## src/rtl/lcd_dma_axi_reader_pkg.sv

```systemverilog
// Shared AXI constants, FSM state type and burst alignment helper for the LCD DMA reader.
package lcd_dma_pkg;

  localparam logic [1:0] AXI_BURST_INCR = 2'b01;
  localparam logic [2:0] AXI_SIZE_4B    = 3'b010;
  localparam logic [1:0] AXI_RESP_OKAY  = 2'b00;

  typedef enum logic [1:0] {
    IDLE = 2'd0,
    ADDR = 2'd1,
    DATA = 2'd2
  } lcd_dma_rd_state_t;

  // Clears the byte-address bits below one full burst so a burst never crosses 4KB.
  function automatic logic [31:0] burst_align_mask(input int unsigned burst_size);
    return ~(32'(burst_size * 4) - 32'd1);
  endfunction

endpackage

```

## src/rtl/lcd_dma_axi_reader.sv

```systemverilog
// LCD DMA burst-read responder: one aligned AXI4 INCR read burst per DMA_START request.
// Optional error status outputs are enabled with LCD_DMA_AXI_READER_ERR_STATUS_EN.
module lcd_dma_axi_reader
  import lcd_dma_pkg::*;
#(
  parameter int unsigned BURST_SIZE = 8,
  parameter logic [3:0]  AXI_CACHE  = 4'b0011
) (
  input  logic        CLK,
  input  logic        RESET,
  input  logic [29:0] DMA_RD_ADDR,
  input  logic        DMA_START,
  output logic        DMA_READY,
  output logic [31:0] DMA_RD_DATA,
  output logic        DMA_RD_DATA_VALID,
  output logic [31:0] M_AXI_ARADDR,
  output logic [7:0]  M_AXI_ARLEN,
  output logic [2:0]  M_AXI_ARSIZE,
  output logic [1:0]  M_AXI_ARBURST,
  output logic [3:0]  M_AXI_ARCACHE,
  output logic [2:0]  M_AXI_ARPROT,
  output logic        M_AXI_ARVALID,
  input  logic        M_AXI_ARREADY,
  input  logic [31:0] M_AXI_RDATA,
  input  logic [1:0]  M_AXI_RRESP,
  input  logic        M_AXI_RLAST,
  input  logic        M_AXI_RVALID,
`ifdef LCD_DMA_AXI_READER_ERR_STATUS_EN
  output logic        ERR_STICKY,
  output logic [15:0] ERR_COUNT,
`endif
  output logic        M_AXI_RREADY
);

  localparam logic [31:0] ALIGN_MASK = burst_align_mask(BURST_SIZE);

  lcd_dma_rd_state_t state;

  assign M_AXI_ARLEN   = 8'(BURST_SIZE - 1);
  assign M_AXI_ARSIZE  = AXI_SIZE_4B;
  assign M_AXI_ARBURST = AXI_BURST_INCR;
  assign M_AXI_ARCACHE = AXI_CACHE;
  assign M_AXI_ARPROT  = 3'b000;

  always_ff @(posedge CLK) begin
    if (RESET) begin
      state             <= IDLE;
      DMA_READY         <= 1'b1;
      DMA_RD_DATA       <= '0;
      DMA_RD_DATA_VALID <= 1'b0;
      M_AXI_ARVALID     <= 1'b0;
      M_AXI_RREADY      <= 1'b0;
      M_AXI_ARADDR      <= '0;
    end else begin
      DMA_RD_DATA_VALID <= 1'b0;
      unique case (state)
        IDLE: begin
          if (DMA_START) begin
            M_AXI_ARADDR  <= {DMA_RD_ADDR, 2'b00} & ALIGN_MASK;
            M_AXI_ARVALID <= 1'b1;
            DMA_READY     <= 1'b0;
            state         <= ADDR;
          end
        end
        ADDR: begin
          if (M_AXI_ARREADY) begin
            M_AXI_ARVALID <= 1'b0;
            M_AXI_RREADY  <= 1'b1;
            state         <= DATA;
          end
        end
        DATA: begin
          // Error responses are forwarded like any other beat; RLAST alone ends the burst.
          if (M_AXI_RVALID && M_AXI_RREADY) begin
            DMA_RD_DATA       <= M_AXI_RDATA;
            DMA_RD_DATA_VALID <= 1'b1;
            if (M_AXI_RLAST) begin
              M_AXI_RREADY <= 1'b0;
              DMA_READY    <= 1'b1;
              state        <= IDLE;
            end
          end
        end
        default: state <= IDLE;
      endcase
    end
  end

`ifdef LCD_DMA_AXI_READER_ERR_STATUS_EN
  localparam int unsigned CNT_W = $clog2(BURST_SIZE) + 1;

  logic [CNT_W-1:0] beat_cnt;
  logic [CNT_W:0]   beat_num;
  logic             beat_fire;
  logic [1:0]       err_inc;
  logic [16:0]      err_sum;

  // beat_num is one bit wider than the stored count so an over-long burst never aliases BURST_SIZE.
  always_comb begin
    beat_fire = 1'b0;
    beat_num  = {1'b0, beat_cnt} + 1'b1;
    err_inc   = '0;
    err_sum   = '0;
    beat_fire = (state == DATA) && M_AXI_RVALID && M_AXI_RREADY;
    if (beat_fire) begin
      err_inc = 2'(M_AXI_RRESP != AXI_RESP_OKAY)
              + 2'(M_AXI_RLAST && (beat_num != (CNT_W + 1)'(BURST_SIZE)));
    end
    err_sum = {1'b0, ERR_COUNT} + 17'(err_inc);
  end

  always_ff @(posedge CLK) begin
    if (RESET) begin
      beat_cnt   <= '0;
      ERR_COUNT  <= '0;
      ERR_STICKY <= 1'b0;
    end else begin
      if (state == ADDR && M_AXI_ARREADY) begin
        beat_cnt <= '0;
      end else if (beat_fire && beat_cnt != '1) begin
        beat_cnt <= beat_cnt + 1'b1;
      end
      if (err_inc != '0) begin
        ERR_COUNT  <= err_sum[16] ? '1 : err_sum[15:0];
        ERR_STICKY <= 1'b1;
      end
    end
  end
`else
  logic unused_rresp;
  assign unused_rresp = ^M_AXI_RRESP;
`endif

endmodule

```

## config.mk

```make
export PLATFORM = ihp-sg13g2
export DESIGN_NAME = lcd_dma_axi_reader
export DESIGN_NICKNAME = d
export VERILOG_FILES = /design/src/rtl/lcd_dma_axi_reader_pkg.sv /design/src/rtl/lcd_dma_axi_reader.sv
export SDC_FILE = /design/constraint.sdc
export NUM_CORES = 1
export LEC_CHECK = 0
export ABC_AREA = 1
export BUFFER_PORTS_ARGS = -buffer_cell sg13g2_buf_2
export CORE_UTILIZATION = 48
export DETAILED_ROUTE_END_ITERATION = 10
export GPL_ROUTABILITY_DRIVEN = 0
export HOLD_SLACK_MARGIN = 0.03
export PLACE_DENSITY = 0.82
export SETUP_SLACK_MARGIN = 0.4
export SYNTH_ARGS = -nofsm -noshare
export SYNTH_HDL_FRONTEND = slang
export SYNTH_SLANG_ARGS = --single-unit
```

## constraint.sdc

```tcl
create_clock -name CLK -period 1 [get_ports CLK]
set_input_delay 0.05 -clock CLK [delete_from_list [all_inputs] [get_ports CLK]]
set_output_delay 0.05 -clock CLK [all_outputs]
set_load 0.03 [all_outputs]
```

==> metrics.txt, run 1 <==
# TYPE chip_impl_metric gauge
chip_impl_metric{name="std_cell_rows",unit=""} 27
chip_impl_metric{name="yosysUniqueCellTypes",unit=""} 21
chip_impl_info{name="cts.root.buffer_cell",value="sg13g2_buf_4"} 1
chip_impl_metric{name="yosysWarningCount",unit=""} 1
chip_impl_info{name="run.stop_error",value="[ERROR DPL-0038] Utilization greater than 100%, impossible to legalize"} 1
chip_impl_metric{name="ioPinCount",unit=""} 158
chip_impl_metric{name="dp_worst_setup_slack",unit="ns"} 0.06946
chip_impl_metric{name="synth-seq-cells",unit=""} 65
chip_impl_metric{name="floorplan.die.width",unit="um"} 142.2
chip_impl_metric{name="postSynthAreaPerCell",unit="um^2"} 16.18
chip_impl_metric{name="clock-sinks",unit=""} 65
chip_impl_metric{name="placement.io_buffers",unit=""} 127
chip_impl_info{name="worstEndpointType",value="register input"} 1
chip_impl_info{name="top_post_synthesis_cells_by_area",value="sg13g2_dfrbpq_1 58%, sg13g2_nor2_1 16%, sg13g2_nand2_1 4.7%, sg13g2_o21ai_1 4.4%, sg13g2_buf_1 4.1%"} 1
chip_impl_info{name="failed_stage",value="global routing"} 1
chip_impl_info{name="library_cell_occupying_the_most_area_in_the_post_synthesis_netlist",value="sg13g2_dfrbpq_1"} 1
chip_impl_metric{name="grt_max_degree",unit=""} 17
chip_impl_info{name="result_of_the_run",value="stopped before the end"} 1
chip_impl_metric{name="die_height",unit="um"} 142.2
chip_impl_metric{name="clockBufferDepth",unit=""} 2
chip_impl_info{name="grt_repair_worst_endpoint",value="DMA_RD_DATA[0]$_SDFFE_PP0P_/D"} 1
chip_impl_metric{name="syn-instance-count",unit=""} 341
chip_impl_metric{name="synthesis.area",unit="um^2"} 5516
chip_impl_metric{name="synth_sequential_area_ratio",unit="%"} 57.73
chip_impl_metric{name="post-synth-top-area-fraction",unit="%"} 57.73
chip_impl_metric{name="start_util",unit="%"} 50.72
chip_impl_metric{name="cts-buffers-inserted",unit=""} 17
chip_impl_metric{name="htree_levels",unit=""} 4
chip_impl_metric{name="detailed_place_hpwl",unit="mm"} 10.05
[cells in the mapped netlist, drive strengths merged]
| master | count |
|---|---|
| buf | 44 |
| inv | 3 |
| dfrbpq | 65 |
| a21oi | 4 |
| tielo | 1 |
| nand2b | 33 |
| o21ai | 27 |
| and2 | 1 |
| nand3b | 2 |
| nor3 | 1 |
| nor2 | 119 |
| tiehi | 1 |
| nand2 | 37 |
| nor2b | 1 |
| nand3 | 2 |
[cells by family after synthesis]
kind of cell | count (synthesis) | synth area share (%)
flops | 65 | 57.73
compound gates | 31 | 5.099
buf+inv | 47 | 8.487
simple gates | 196 | 28.42
other cells | 2 | 0.2632
[what timing repair did]
item | 4_1_cts
endpoints found under the setup margin | 127
setup buffers | 53
hold buffers | 61
pin swaps | 14
resized for setup | 238
endpoints found under the hold margin | 64
[stage by stage]
step | instance area (um^2) | hold WS (ns) | util, % | cells
global placement | 7261 | 0.2095 | 66.77 | 553
detailed placement | 7261 | 0.2096 | 66.77 | 553
CTS | 10550 | -0.04275 | 97.03 | 699
floorplan | 6301 | 0.09984 | - | 429
==> run 2, diff against run 1 <==
- CORE_UTILIZATION: 48 -> 40
- HOLD_SLACK_MARGIN: 0.03 -> not set
- PLACE_DENSITY: 0.82 -> not set
- PLACE_DENSITY_LB_ADDON: not set -> 0.15
- SETUP_SLACK_MARGIN: 0.4 -> not set
==> run 2 against run 1 <==
Against the previous run:
- the flow now finishes, with violations (max-fanout violations)
- synthesized cell count stayed put
- area after synthesis stayed put
==> metrics.txt, run 2 <==
# TYPE chip_impl_metric gauge
chip_impl_info{name="holdCritStartpoint",value="DMA_START"} 1
chip_impl_metric{name="antenna_found_initial",unit=""} 0
chip_impl_metric{name="yosysWarningCount",unit=""} 1
chip_impl_metric{name="std_cell_rows",unit=""} 30
chip_impl_metric{name="fin_nets",unit=""} 706
chip_impl_metric{name="worstMarginPinSlew",unit="ns"} 0.1861
chip_impl_metric{name="total_length_of_routed_metal3_wires",unit="mm"} 5.152
chip_impl_metric{name="clock-sinks",unit=""} 65
chip_impl_info{name="library_cell_occupying_the_most_area_in_the_post_synthesis_netlist",value="sg13g2_dfrbpq_1"} 1
chip_impl_info{name="setup.worst_path.start",value="M_AXI_RREADY$_SDFFE_PP0P_"} 1
chip_impl_info{name="yosys.cell_count.top_type",value="sg13g2_nor2_1"} 1
chip_impl_metric{name="ioPinCount",unit=""} 158
chip_impl_metric{name="synth-seq-cells",unit=""} 65
chip_impl_info{name="largest_registers",value="DMA_RD_DATA (32), M_AXI_ARADDR (27), state (2)"} 1
chip_impl_metric{name="detailed_place_hpwl",unit="mm"} 9.728
chip_impl_metric{name="pins_over_their_fanout_limit",unit=""} 1
chip_impl_metric{name="floorplan.die.width",unit="um"} 152.4
chip_impl_metric{name="wl_metal2",unit="mm"} 7.526
chip_impl_metric{name="detail_route.iter0.violations",unit=""} 116
chip_impl_info{name="result_of_the_run",value="finished with violations"} 1
chip_impl_metric{name="setup-tns-final",unit="ns"} 0
chip_impl_metric{name="track_usage",unit="%"} 7.704
chip_impl_metric{name="placement.io_buffers",unit=""} 127
chip_impl_metric{name="arrival_time_at_the_worst_endpoint",unit="ns"} 1.17
chip_impl_info{name="registers.top_by_ff_count",value="DMA_RD_DATA"} 1
chip_impl_metric{name="clockBufferDepth",unit=""} 2
chip_impl_metric{name="first_global_vias",unit=""} 3015
chip_impl_metric{name="core",unit="um^2"} 13280
chip_impl_metric{name="worst_vdd_drop",unit="uV"} 12520
chip_impl_metric{name="power.static_leakage",unit="nW"} 346.0
chip_impl_metric{name="clock.fmax",unit="MHz"} 1039
chip_impl_metric{name="synthesis.area",unit="um^2"} 5516
chip_impl_metric{name="synth_sequential_area_ratio",unit="%"} 57.73
chip_impl_metric{name="via_per_inst",unit=""} 4.399
chip_impl_info{name="worstReg2RegStart",value="M_AXI_RREADY$_SDFFE_PP0P_"} 1
chip_impl_metric{name="drt-total-wl",unit="mm"} 13.03
chip_impl_metric{name="largest_reg_flops",unit=""} 32
chip_impl_info{name="layout_common_cells",value="135 x sg13g2_buf_2, 118 x sg13g2_nor2_1, 72 x sg13g2_tiehi"} 1
chip_impl_metric{name="post-route-period-util",unit="%"} 96.25
chip_impl_metric{name="setup_viol_count_final",unit=""} 0
chip_impl_metric{name="timing_max_transition_violations_final",unit=""} 0
chip_impl_metric{name="routed_metal4_length",unit="um"} 347
chip_impl_metric{name="finalCriticalPeriod",unit="ns"} 0.9625
chip_impl_info{name="setup.worst_path.class",value="flip-flop to flip-flop"} 1
chip_impl_info{name="violated_checks",value="max-fanout violations"} 1
chip_impl_metric{name="layout_setup_ws",unit="ns"} 0.03755
chip_impl_info{name="final_common_cell",value="sg13g2_buf_2"} 1
chip_impl_metric{name="diodes",unit=""} 0
chip_impl_metric{name="post-synth-top-area-fraction",unit="%"} 57.73
chip_impl_metric{name="die_height",unit="um"} 152.4
chip_impl_info{name="cts.root.buffer_cell",value="sg13g2_buf_4"} 1
chip_impl_metric{name="yosysUniqueCellTypes",unit=""} 21
chip_impl_metric{name="postSynthAreaPerCell",unit="um^2"} 16.18
chip_impl_metric{name="p_per_area",unit="nW/um^2"} 739.8
chip_impl_metric{name="setup_clock_skew_after_layout",unit="ns"} 0.002780
chip_impl_metric{name="cts-buffers-inserted",unit=""} 17
chip_impl_metric{name="syn-instance-count",unit=""} 341
chip_impl_metric{name="die-area",unit="um^2"} 23230
chip_impl_metric{name="maxCapViolCount",unit=""} 0
chip_impl_metric{name="drt_first_pass_iters",unit=""} 4
chip_impl_metric{name="area_overhead_vs_synth",unit="%"} 59.28
chip_impl_metric{name="htree_levels",unit=""} 4
chip_impl_info{name="top_layer_used",value="Metal4"} 1
chip_impl_metric{name="floorplan.tapcells",unit=""} 0
chip_impl_metric{name="clkLatencyLatePin",unit="ns"} 0.33
chip_impl_metric{name="detail-route-antenna-nets",unit=""} 0
chip_impl_info{name="synth.top_cells.by_count",value="119 x sg13g2_nor2_1, 65 x sg13g2_dfrbpq_1, 36 x sg13g2_nand2_1, 31 x sg13g2_buf_1, 27 x sg13g2_o21ai_1"} 1
chip_impl_info{name="grt_setup_unrepaired",value="false"} 1
chip_impl_metric{name="power",unit="W"} 0.006500
chip_impl_metric{name="clk_pin_slew",unit="ns"} 0.03
chip_impl_info{name="top_post_synthesis_cells_by_area",value="sg13g2_dfrbpq_1 58%, sg13g2_nor2_1 16%, sg13g2_nand2_1 4.7%, sg13g2_o21ai_1 4.4%, sg13g2_buf_1 4.1%"} 1
chip_impl_info{name="timing.hold.worst.class",value="input pin to flip-flop"} 1
chip_impl_metric{name="start_util",unit="%"} 41.53
chip_impl_metric{name="critical_path_required",unit="ns"} 1.21
chip_impl_metric{name="grt_max_degree",unit=""} 17
chip_impl_metric{name="grt-ovfl-total",unit=""} 0
chip_impl_info{name="tritoncts",value="done"} 1
chip_impl_metric{name="proportion_of_layout_cells_with_a_drive_suffix_above_1",unit="%"} 26.96
chip_impl_metric{name="dp_worst_setup_slack",unit="ns"} 0.05226
chip_impl_info{name="postSynth.topFlopCell",value="sg13g2_dfrbpq_1"} 1
chip_impl_metric{name="hold_viol_final",unit=""} 0
chip_impl_metric{name="crit_path_max_fanout",unit=""} 3
chip_impl_metric{name="drt_drc_violations_left",unit=""} 0
chip_impl_metric{name="wl_per_cell",unit="um"} 20.07
chip_impl_info{name="timing.critical_path.from_type",value="flip-flop"} 1
chip_impl_metric{name="vias",unit=""} 2855
chip_impl_metric{name="relative_max_transition_margin",unit="%"} 92.58
chip_impl_metric{name="grt_pass1_wl",unit="mm"} 20.12
chip_impl_info{name="critical_path.endpoint_type",value="flip-flop"} 1
## run 2: layout make-up
type                       count  area (um^2)
tie                           90        653.2
clock inverter                15        81.65
clock buffer                  17        391.9
multi-input combinational    227         1856
fill                         679         4496
timing repair buffer         232         2589
sequential                    65         3186
inverter                       3        27.22
## run 2: path summary, 6_finish.rpt
kind	end	slack [ns]	depth (start not counted)
worst max-delay path	state[1]$_SDFFE_PP0P_	0.04	5
worst min-delay path	M_AXI_ARADDR[22]$_SDFFE_PP0P_	0.14	5
worst max register to register	state[1]$_SDFFE_PP0P_	0.04	5
worst min register to register	M_AXI_ARVALID$_SDFFE_PP0P_	0.30	2
## run 2: repair_timing
action | 4_1_cts | 5_1_grt
setup buffers | 0 | 1
endpoints found under the hold margin | 64 | 1
gates resized for setup | 0 | 5
hold buffers | 63 | 1
endpoints found under the setup margin | 0 | 14
## run 2: kinds of logic (layout without fill, tap and decap cells)
| kind of cell | count (synthesis) | count (layout) | synth area share (%) |
|---|---|---|---|
| buf+inv | 47 | 267 | 8.487 |
| other cells | 2 | 90 | 0.2632 |
| compound gates | 31 | 31 | 5.099 |
| simple gates | 196 | 196 | 28.42 |
| flops | 65 | 65 | 57.73 |
## run 2: through the flow
step	instances	hold slack, ns	cell area [um^2]	util, %
floorplan	429	0.1027	6154	-
global placement	552	0.2020	7243	54.54
detailed placement	552	0.2005	7243	54.54
CTS	647	0.0001087	8745	65.85
global route	649	0.1466	8785	66.15
finish	649	0.1404	8785	66.15
## run 2: power breakdown
| part | internal [W] | switching [W] |
|---|---|---|
| Clock | 0.00125 | 0.000772 |
| Sequential | 0.00366 | 0.0000386 |
| Combinational | 0.000373 | 0.000408 |
## run 2: worst max-delay path: stages (launching register included)
cell and delay (ns):
sg13g2_dfrbpq_2 0.20, sg13g2_nand2_2 0.06, sg13g2_nor2b_2 0.06, sg13g2_nand2b_1 0.07, sg13g2_a21oi_1 0.06, sg13g2_dlygate4sd3_1 0.39
## run 2: layer usage
layer,vias to the layer above,track usage [%]
Metal1,1605,-
Metal2,1210,20.27
Metal3,40,11.21
Metal4,0,0.5298
Metal5,-,0
No activity file was read; power rests on OpenSTA's default activity.
==> run 3, diff against run 2 <==
- CORE_UTILIZATION: 40 -> 48
- clock period: 1 -> 0.93 ns (I/O delays scaled with it)
==> run 3 against run 2 <==
Against the previous run:
- the run ends with max-fanout violations, negative setup slack unresolved
- final cell count is 0.15% higher
- count of clock-buffer cells in the layout stayed put
- combinational power is 12% higher
==> metrics.txt, run 3 (same netlist as run 2, synthesis figures left out) <==
# TYPE chip_impl_metric gauge
chip_impl_info{name="result_of_the_run",value="finished with violations"} 1
chip_impl_info{name="violated_checks",value="max-fanout violations, negative setup slack"} 1
chip_impl_metric{name="timing_max_transition_violations_final",unit=""} 0
chip_impl_metric{name="largest_reg_flops",unit=""} 32
chip_impl_metric{name="maxCapViolCount",unit=""} 0
chip_impl_metric{name="core",unit="um^2"} 10880
chip_impl_metric{name="fin_nets",unit=""} 707
chip_impl_metric{name="floorplan.tapcells",unit=""} 0
chip_impl_metric{name="power",unit="W"} 0.007028
chip_impl_metric{name="relative_max_transition_margin",unit="%"} 92.65
chip_impl_info{name="timing.critical_path.from_type",value="flip-flop"} 1
chip_impl_metric{name="timing.hold.ws",unit="ns"} 0.1036
chip_impl_metric{name="post-route-period-util",unit="%"} 103.9
chip_impl_info{name="final_common_cell",value="sg13g2_buf_2"} 1
chip_impl_info{name="cts.root.buffer_cell",value="sg13g2_buf_4"} 1
chip_impl_metric{name="timing.reg2reg.setup_slack",unit="ns"} -0.04
chip_impl_metric{name="layout.cells.non_filler",unit=""} 650
chip_impl_info{name="worst_hold_path.endpoint",value="DMA_READY$_SDFFE_PP1P_"} 1
chip_impl_metric{name="htree_levels",unit=""} 4
chip_impl_info{name="reg2reg_end",value="DMA_RD_DATA[31]$_SDFFE_PP0P_"} 1
chip_impl_metric{name="ioPinCount",unit=""} 158
chip_impl_info{name="critical_path.endpoint_type",value="flip-flop"} 1
chip_impl_info{name="layout_common_cells",value="135 x sg13g2_buf_2, 117 x sg13g2_nor2_1, 72 x sg13g2_tiehi"} 1
chip_impl_metric{name="clock.fmax",unit="MHz"} 1034
chip_impl_metric{name="antenna_found_initial",unit=""} 0
chip_impl_metric{name="worstMarginPinSlew",unit="ns"} 0.1843
chip_impl_metric{name="pins_over_their_fanout_limit",unit=""} 1
chip_impl_metric{name="arrival_time_at_the_worst_endpoint",unit="ns"} 1.17
chip_impl_metric{name="hold_viol_final",unit=""} 0
chip_impl_metric{name="detailed_place_hpwl",unit="mm"} 9.871
chip_impl_metric{name="whs_path_depth",unit=""} 6
chip_impl_metric{name="grt_max_degree",unit=""} 17
chip_impl_metric{name="detail_route.iter0.violations",unit=""} 162
chip_impl_metric{name="grt_pass1_wl",unit="mm"} 20.56
chip_impl_metric{name="power.static_leakage",unit="nW"} 196.4
chip_impl_metric{name="layout_setup_ws",unit="ns"} -0.03673
chip_impl_metric{name="p_per_area",unit="nW/um^2"} 780.8
chip_impl_metric{name="vias",unit=""} 2937
chip_impl_metric{name="die_height",unit="um"} 142.2
chip_impl_metric{name="worst_vdd_drop",unit="uV"} 9529
chip_impl_metric{name="proportion_of_layout_cells_with_a_drive_suffix_above_1",unit="%"} 29.23
chip_impl_metric{name="critical_path_required",unit="ns"} 1.14
chip_impl_metric{name="finalCriticalPeriod",unit="ns"} 0.9667
chip_impl_info{name="registers.top_by_ff_count",value="DMA_RD_DATA"} 1
chip_impl_metric{name="start_util",unit="%"} 50.72
chip_impl_metric{name="first_global_vias",unit=""} 2989
chip_impl_info{name="largest_registers",value="DMA_RD_DATA (32), M_AXI_ARADDR (27), state (2)"} 1
chip_impl_metric{name="worstRegToRegCells",unit=""} 8
chip_impl_metric{name="via_per_inst",unit=""} 4.518
chip_impl_metric{name="grt-ovfl-total",unit=""} 0
chip_impl_metric{name="wl_per_cell",unit="um"} 22.25
chip_impl_metric{name="clk_pin_slew",unit="ns"} 0.03
chip_impl_metric{name="dp_worst_setup_slack",unit="ns"} 0.005111
chip_impl_metric{name="cts-buffers-inserted",unit=""} 17
chip_impl_metric{name="clockBufferDepth",unit=""} 2
chip_impl_info{name="setup.worst_path.class",value="flip-flop to flip-flop"} 1
chip_impl_info{name="grt_setup_unrepaired",value="true"} 1
chip_impl_metric{name="clkLatencyLatePin",unit="ns"} 0.33
chip_impl_metric{name="final_core_util",unit="%"} 82.77
chip_impl_metric{name="detail-route-antenna-nets",unit=""} 0
chip_impl_metric{name="placement.io_buffers",unit=""} 127
chip_impl_info{name="tritoncts",value="done"} 1
chip_impl_metric{name="floorplan.die.width",unit="um"} 142.2
chip_impl_info{name="holdCritStartpoint",value="M_AXI_RVALID"} 1
chip_impl_info{name="timing.hold.worst.class",value="input pin to flip-flop"} 1
chip_impl_metric{name="setup_viol_count_final",unit=""} 9
chip_impl_metric{name="dp.cells",unit=""} 550
chip_impl_info{name="worstReg2RegStart",value="M_AXI_RREADY$_SDFFE_PP0P_"} 1
chip_impl_metric{name="multi_input_comb_area",unit="um^2"} 1867
chip_impl_metric{name="diodes",unit=""} 0
chip_impl_metric{name="die-area",unit="um^2"} 20220
chip_impl_metric{name="register_area",unit="um^2"} 3188
chip_impl_metric{name="std_cell_rows",unit=""} 27
chip_impl_metric{name="drt_first_pass_iters",unit=""} 4
chip_impl_metric{name="area_overhead_vs_synth",unit="%"} 63.19
chip_impl_metric{name="crit_path_max_fanout",unit=""} 8
chip_impl_metric{name="setup_clock_skew_after_layout",unit="ns"} 0.003925
chip_impl_metric{name="drt-total-wl",unit="mm"} 14.46
chip_impl_metric{name="num-fill-cells",unit=""} 430
chip_impl_metric{name="track_usage",unit="%"} 9.278
chip_impl_metric{name="drt_drc_violations_left",unit=""} 0
chip_impl_metric{name="clock-sinks",unit=""} 65
run 3: cell count changes in the layout (fill, tap and decap cells not counted), moves of 2 or more:
| cell | previous run | this run |
|---|---|---|
| sg13g2_buf_1 | 27 | 19 |
| sg13g2_buf_8 | 20 | 28 |
| sg13g2_nand2_1 | 36 | 33 |
| sg13g2_nand2_2 | 1 | 4 |
| sg13g2_buf_16 | 0 | 2 |
| sg13g2_dlygate4sd3_1 | 64 | 62 |
run 3: where the power goes:
| group | internal (W) | switching (W) |
|---|---|---|
| registers | 0.00394 | 0.0000444 |
| logic | 0.000418 | 0.000458 |
| clock network | 0.00134 | 0.000830 |
run 3: cell type report:
type | count | share of cell area, %
clock inverters | 15 | 0.9071
tie cells | 90 | 7.257
inverters | 3 | 0.3024
clock buffers | 17 | 4.354
repair buffers | 233 | 31.02
multi-input cells | 227 | 20.74
flip-flops and latches | 65 | 35.42
run 3: what timing repair did:
item	CTS	global route
endpoints found under the setup margin	3	40
hold buffers	62	0
pin swaps	0	4
gates resized for setup	1	28
setup buffers	0	6
hold endpoints to repair	64	0
run 3: worst max-delay path by stage:
stage | from | cells after the start | endpoint
global placement | M_AXI_RREADY$_SDFFE_PP0P_ | 7 | DMA_RD_DATA[16]$_SDFFE_PP0P_
floorplan | M_AXI_RREADY$_SDFFE_PP0P_ | 7 | DMA_RD_DATA[0]$_SDFFE_PP0P_
detailed placement | M_AXI_RREADY$_SDFFE_PP0P_ | 7 | DMA_RD_DATA[19]$_SDFFE_PP0P_
finish | M_AXI_RREADY$_SDFFE_PP0P_ | 8 | DMA_RD_DATA[31]$_SDFFE_PP0P_
CTS | M_AXI_RREADY$_SDFFE_PP0P_ | 7 | DMA_RD_DATA[0]$_SDFFE_PP0P_
global route | M_AXI_RREADY$_SDFFE_PP0P_ | 8 | DMA_RD_DATA[31]$_SDFFE_PP0P_
run 3: critical path, stage by stage (launching register included):
cell	delay [ns]
sg13g2_dfrbpq_2	0.20
sg13g2_nand2_2	0.07
sg13g2_nor3_2	0.14
sg13g2_buf_2	0.12
sg13g2_buf_8	0.09
sg13g2_buf_8	0.08
sg13g2_nand2b_1	0.06
sg13g2_nand2_1	0.04
sg13g2_nor2_1	0.05
run 3: through the flow:
| stage | instance area (um^2) | setup TNS [ns] |
|---|---|---|
| after floorplan | 6154 | 0 |
| after global placement | 7276 | 0 |
| after detailed placement | 7276 | 0 |
| after CTS | 8764 | -0.002842 |
| after global routing | 9001 | -1.560 |
| final | 9001 | -0.1355 |
run 3: layer usage:
layer / track usage, % / wire [um] / up-vias
Metal5: 0 / 0 / -
Metal4: 0 / 262 / 0
Metal3: 12.57 / 5395 / 51
Metal2: 26.13 / 8801 / 1283
Metal1: - / - / 1603
